File: src/rtl/serial_addsub.sv
// Multi-cycle add/subtract unit: one BITS_PER_CYCLE-wide full-adder slice reused LSB-first
// over WIDTH/BITS_PER_CYCLE cycles, with start/busy/done handshake and held results.
module serial_addsub #(
  parameter int WIDTH          = 8,
  parameter int BITS_PER_CYCLE = 1
) (
  input  logic             clk,
  input  logic             rst_n,
  input  logic             start,
  input  logic [WIDTH-1:0] A,
  input  logic [WIDTH-1:0] B,
  input  logic             CI,
  input  logic             SUB,
  output logic             busy,
  output logic             done,
  output logic [WIDTH-1:0] S,
  output logic             CO,
  output logic             OV,
  output logic [1:0]       state_dbg
);

  // Handshake: start is a request sampled only in IDLE or DONE (accepted at that rising
  // edge); busy is high for exactly N cycles afterwards; done pulses for one cycle with
  // S/CO/OV valid from that cycle; start while busy is dropped, never queued.

  localparam int N  = WIDTH / BITS_PER_CYCLE;
  localparam int CW = (N > 1) ? $clog2(N) : 1;

  typedef enum logic [1:0] {
    IDLE = 2'd0,
    RUN  = 2'd1,
    DONE = 2'd2
  } state_t;

  state_t state, state_nxt;
  logic   load, step, last;

  logic [WIDTH-1:0]        a_sh, b_sh, res_sh, res_nxt;
  logic                    carry;
  logic [CW-1:0]           count;
  logic [BITS_PER_CYCLE-1:0] sum;
  logic [BITS_PER_CYCLE:0]   c;

  assign last = (count == CW'(N - 1));

  always_ff @(posedge clk) begin
    if (!rst_n) state <= IDLE;
    else        state <= state_nxt;
  end

  always_comb begin
    state_nxt = state;
    load      = 1'b0;
    step      = 1'b0;
    case (state)
      IDLE: begin
        if (start) begin
          load      = 1'b1;
          state_nxt = RUN;
        end
      end
      RUN: begin
        step = 1'b1;
        if (last) state_nxt = DONE;
      end
      DONE: begin
        if (start) begin
          load      = 1'b1;
          state_nxt = RUN;
        end else begin
          state_nxt = IDLE;
        end
      end
      default: state_nxt = IDLE;
    endcase
  end

  // Ripple slice over the low bits of the shift registers; c[i] is the carry into bit i.
  always_comb begin
    c    = '0;
    sum  = '0;
    c[0] = carry;
    for (int i = 0; i < BITS_PER_CYCLE; i++) begin
      sum[i]   = a_sh[i] ^ b_sh[i] ^ c[i];
      c[i+1]   = (a_sh[i] & b_sh[i]) | (c[i] & (a_sh[i] ^ b_sh[i]));
    end
  end

  // New sum bits enter at the MSB end so the result is aligned after N steps.
  assign res_nxt = (res_sh >> BITS_PER_CYCLE) |
                   (WIDTH'(sum) << (WIDTH - BITS_PER_CYCLE));

  always_ff @(posedge clk) begin
    if (!rst_n) begin
      a_sh   <= '0;
      b_sh   <= '0;
      res_sh <= '0;
      carry  <= 1'b0;
      count  <= '0;
      S      <= '0;
      CO     <= 1'b0;
      OV     <= 1'b0;
    end else if (load) begin
      a_sh  <= A;
      b_sh  <= B ^ {WIDTH{SUB}};
      carry <= SUB ? 1'b1 : CI;
      count <= '0;
    end else if (step) begin
      a_sh   <= a_sh >> BITS_PER_CYCLE;
      b_sh   <= b_sh >> BITS_PER_CYCLE;
      res_sh <= res_nxt;
      carry  <= c[BITS_PER_CYCLE];
      count  <= count + CW'(1);
      if (last) begin
        S  <= res_nxt;
        CO <= c[BITS_PER_CYCLE];
        OV <= c[BITS_PER_CYCLE] ^ c[BITS_PER_CYCLE-1];
      end
    end
  end

  assign busy      = (state == RUN);
  assign done      = (state == DONE);
  assign state_dbg = state;

endmodule

File: config.mk
export PLATFORM = ihp-sg13g2
export DESIGN_NAME = serial_addsub
export DESIGN_NICKNAME = d
export VERILOG_FILES = /design/src/rtl/serial_addsub.sv
export SDC_FILE = /design/constraint.sdc
export NUM_CORES = 1
export LEC_CHECK = 0
export BUFFER_PORTS_ARGS = -buffer_cell sg13g2_buf_4
export CAP_MARGIN = 20
export CORE_MARGIN = 20
export CORE_UTILIZATION = 45
export DETAILED_ROUTE_END_ITERATION = 12
export GPL_TIMING_DRIVEN = 0
export PLACE_DENSITY = 0.7
export SLEW_MARGIN = 5
export SYNTH_ARGS = -nofsm -noshare
export SYNTH_HDL_FRONTEND = slang
export SYNTH_SLANG_ARGS = --single-unit
File: constraint.sdc
create_clock -name clk -period 0.8 [get_ports clk]
set_input_delay 0.12 -clock clk [delete_from_list [all_inputs] [get_ports clk]]
set_output_delay 0.12 -clock clk [all_outputs]
set_load 0.01 [all_outputs]
==> impl_metrics.env <==
export IMPL_outcome="finished with violations"
export IMPL_failed_checks="setup timing"
export IMPL_num_fill_cells=321
export IMPL_yosys_area_top_type_share_pct=56.08
export IMPL_relSlewSlack_pct=87.87
export IMPL_rows=22
export IMPL_grt_usage_pct=6.375
export IMPL_ir_worst_vdd_v=0.006002
export IMPL_drc=0
export IMPL_routed_via_density=5.140
export IMPL_final_util_pct=71.99
export IMPL_setup_tns_ns=-5.760
export IMPL_core_area_um2=7185
export IMPL_synth_flop_cell="dfrbpq_1"
export IMPL_maxCapViolCount=0
export IMPL_hold_class="in2reg"
export IMPL_dpl_hpwl_um=4717
export IMPL_wirelength_um=7230
export IMPL_firstDrtPassIters=4
export IMPL_synth_distinct_cells=27
export IMPL_vias=1650
export IMPL_critPathMaxFanout=8
export IMPL_min_period_ns=0.9875
export IMPL_initial_core_util_pct=47.42
export IMPL_area_delta_synth_final_pct=51.81
export IMPL_numClockSinks=39
export IMPL_cp_buffers_inverters=3
export IMPL_worst_slew_pin_slew_ns=0.3041
export IMPL_synthDominantAreaCellType="dfrbpq_1"
export IMPL_tritoncts="done"
export IMPL_clk_path_buf_depth=2
export IMPL_worstPathArrival_ns=1.11
export IMPL_crit_family="simple AND/OR/NAND/NOR gates"
export IMPL_slowest_delay_ns=0.19
export IMPL_power_static_leakage_nw=169.6
export IMPL_synth_seq_cells=39
export IMPL_dieHeight_um=127.0
export IMPL_power_total_mw=4.311
export IMPL_nWellTaps=0
export IMPL_syn_cell_area_um2=3407
export IMPL_grt_pass1_wl_um=11040
export IMPL_drive_above_1_share_pct=38.01
export IMPL_p_per_area_nw_per_um2=833.3
export IMPL_fin_ws_ns=-0.1875
export IMPL_place_congestion=0.4852
export IMPL_fmax_mhz=1013
export IMPL_crit_type="reg2reg"
export IMPL_antenna_found_initial=0
export IMPL_grt_pass1_vias=1746
export IMPL_root_buffer="buf_4"
export IMPL_final_setup_viol_count=40
export IMPL_synth_area_top_cells="dfrbpq_1, a21oi_1, nand2_1"
export IMPL_hold_viol=0
export IMPL_insertion_delay_ns=0.23
export IMPL_crit_required_ns=0.92
export IMPL_io_buffers=33
export IMPL_synth_most_common_cell="dfrbpq_1"
export IMPL_drv_fanout=0
export IMPL_rsz0062_at_grt="yes"
export IMPL_grt_max_degree=9
export IMPL_synth_commonest_cells="dfrbpq_1, nand2_1, a21oi_1, nand2b_1, a22oi_1"
export IMPL_synth_warnings=1
export IMPL_dieArea_um2=16130
export IMPL_cts_buffers=9
export IMPL_ys_seq_area_share_pct=56.08
export IMPL_htree_levels=3
export IMPL_crit_chain="nand3_1, nor3_2, buf_2, buf_8, buf_1, and2_1"
export IMPL_pre_cts_slack_ns=-0.4189
export IMPL_avgRoutedWirePerCell_um=22.52
export IMPL_drt_iter0_drc=62
export IMPL_diodes=0
export IMPL_nets=337
export IMPL_cts_clk_slew_worst_paths_ns=0.05
export IMPL_die_w_um=127.0
export IMPL_holdWs_ns=0.05280
export IMPL_timing_final_crit_share_pct=123.4
export IMPL_io_pins=35
export IMPL_finClkSkew_ns=0.008395
export IMPL_drv_slew=0
export IMPL_syn_inst=192
export IMPL_syn_avg_cell_area_um2=17.75
export IMPL_end_kind="register"
export IMPL_critPathLaunchType="register"
export IMPL_antenna_left=0
export IMPL_slowest_stage="dfrbpq_2"
export IMPL_grt_ovfl_total=0
layout make-up:
type / count / area (um^2) / share of cell area (%)
flip-flops and latches: 39 / 1920 / 37.11
tie cells: 39 / 283.0 / 5.472
clock inverters: 1 / 5.443 / 0.1052
multi-input cells: 135 / 1471 / 28.45
plain buffers: 11 / 157.9 / 3.052
inverters: 5 / 29.03 / 0.5612
repair buffers: 76 / 1132 / 21.89
clock buffers: 15 / 174.2 / 3.367
through the flow:
step,std cells,area [um^2]
2_1_floorplan,230,3685
3_3_place_gp,263,4164
3_5_place_dp,275,4251
4_1_cts,322,5100
5_1_grt,321,5173
6_report,321,5173
repair_timing:
action	CTS	global route
pin swaps	27	14
setup buffers	34	7
endpoints found under the setup margin	41	41
hold buffers	0	0
gates resized for setup	67	15
path summary, 6_finish.rpt:
path / start / to / slack (ns) / depth (start not counted)
setup / recovery: count[1] / state_dbg[1] / -0.19 / 6
hold / removal: rst_n / state_dbg[1] / 0.05 / 2
setup reg to reg: count[1] / state_dbg[1] / -0.19 / 6
hold reg to reg: b_sh[1] / b_sh[1] / 0.30 / 2
per-layer routing:
metal	track usage (%)	up-vias	wire length, um
Metal4	0.2077	2	210
Metal1	-	894	-
Metal5	0	-	2
Metal3	9.073	35	2899
Metal2	17.32	719	4118
worst register-to-register path: cells and delay by family, from the launching register on:
kind | cells | stage delay, ns
DFF | 1 | 0.19
and+or+nand+nor | 3 | 0.38
buffers and inverters | 3 | 0.31
cells by family after synthesis:
group / after synthesis / share of synthesized area (%)
buffers and inverters: 17 / 4.367
XOR/XNOR: 13 / 5.539
AO/OA/AOI/OAI: 51 / 15.91
other: 1 / 0.2130
AND/OR/NAND/NOR: 71 / 17.89
flip-flops: 39 / 56.08
where the power goes:
group          internal [mW]  switching, mW
registers               2.73         0.0362
clock network          0.500          0.469
logic                  0.326          0.247
cell usage in the layout, fill, tap and decap left out, drive strengths merged:
master,synthesis,routed
nand3,2,2
buf,12,102
a21oi,30,30
tiehi,1,39
or2,1,1
nor3,2,2
nor2b,4,4
nand3b,1,1
and2,1,1
nand2,33,33
nand2b,17,17
a221oi,3,3
dfrbpq,39,39
o21ai,4,4
inv,5,6
xor2,10,10
nor2,10,10
xnor2,3,3
a22oi,14,14
sequential cells by signal (all words and copies together), names as in the netlist:
register and cells:
CO 1, OV 1, S 8, a_sh 8, b_sh 8, carry 1
count 3, res_sh 7, state_dbg 2
Note: power is estimated with default switching activity, not from simulation.
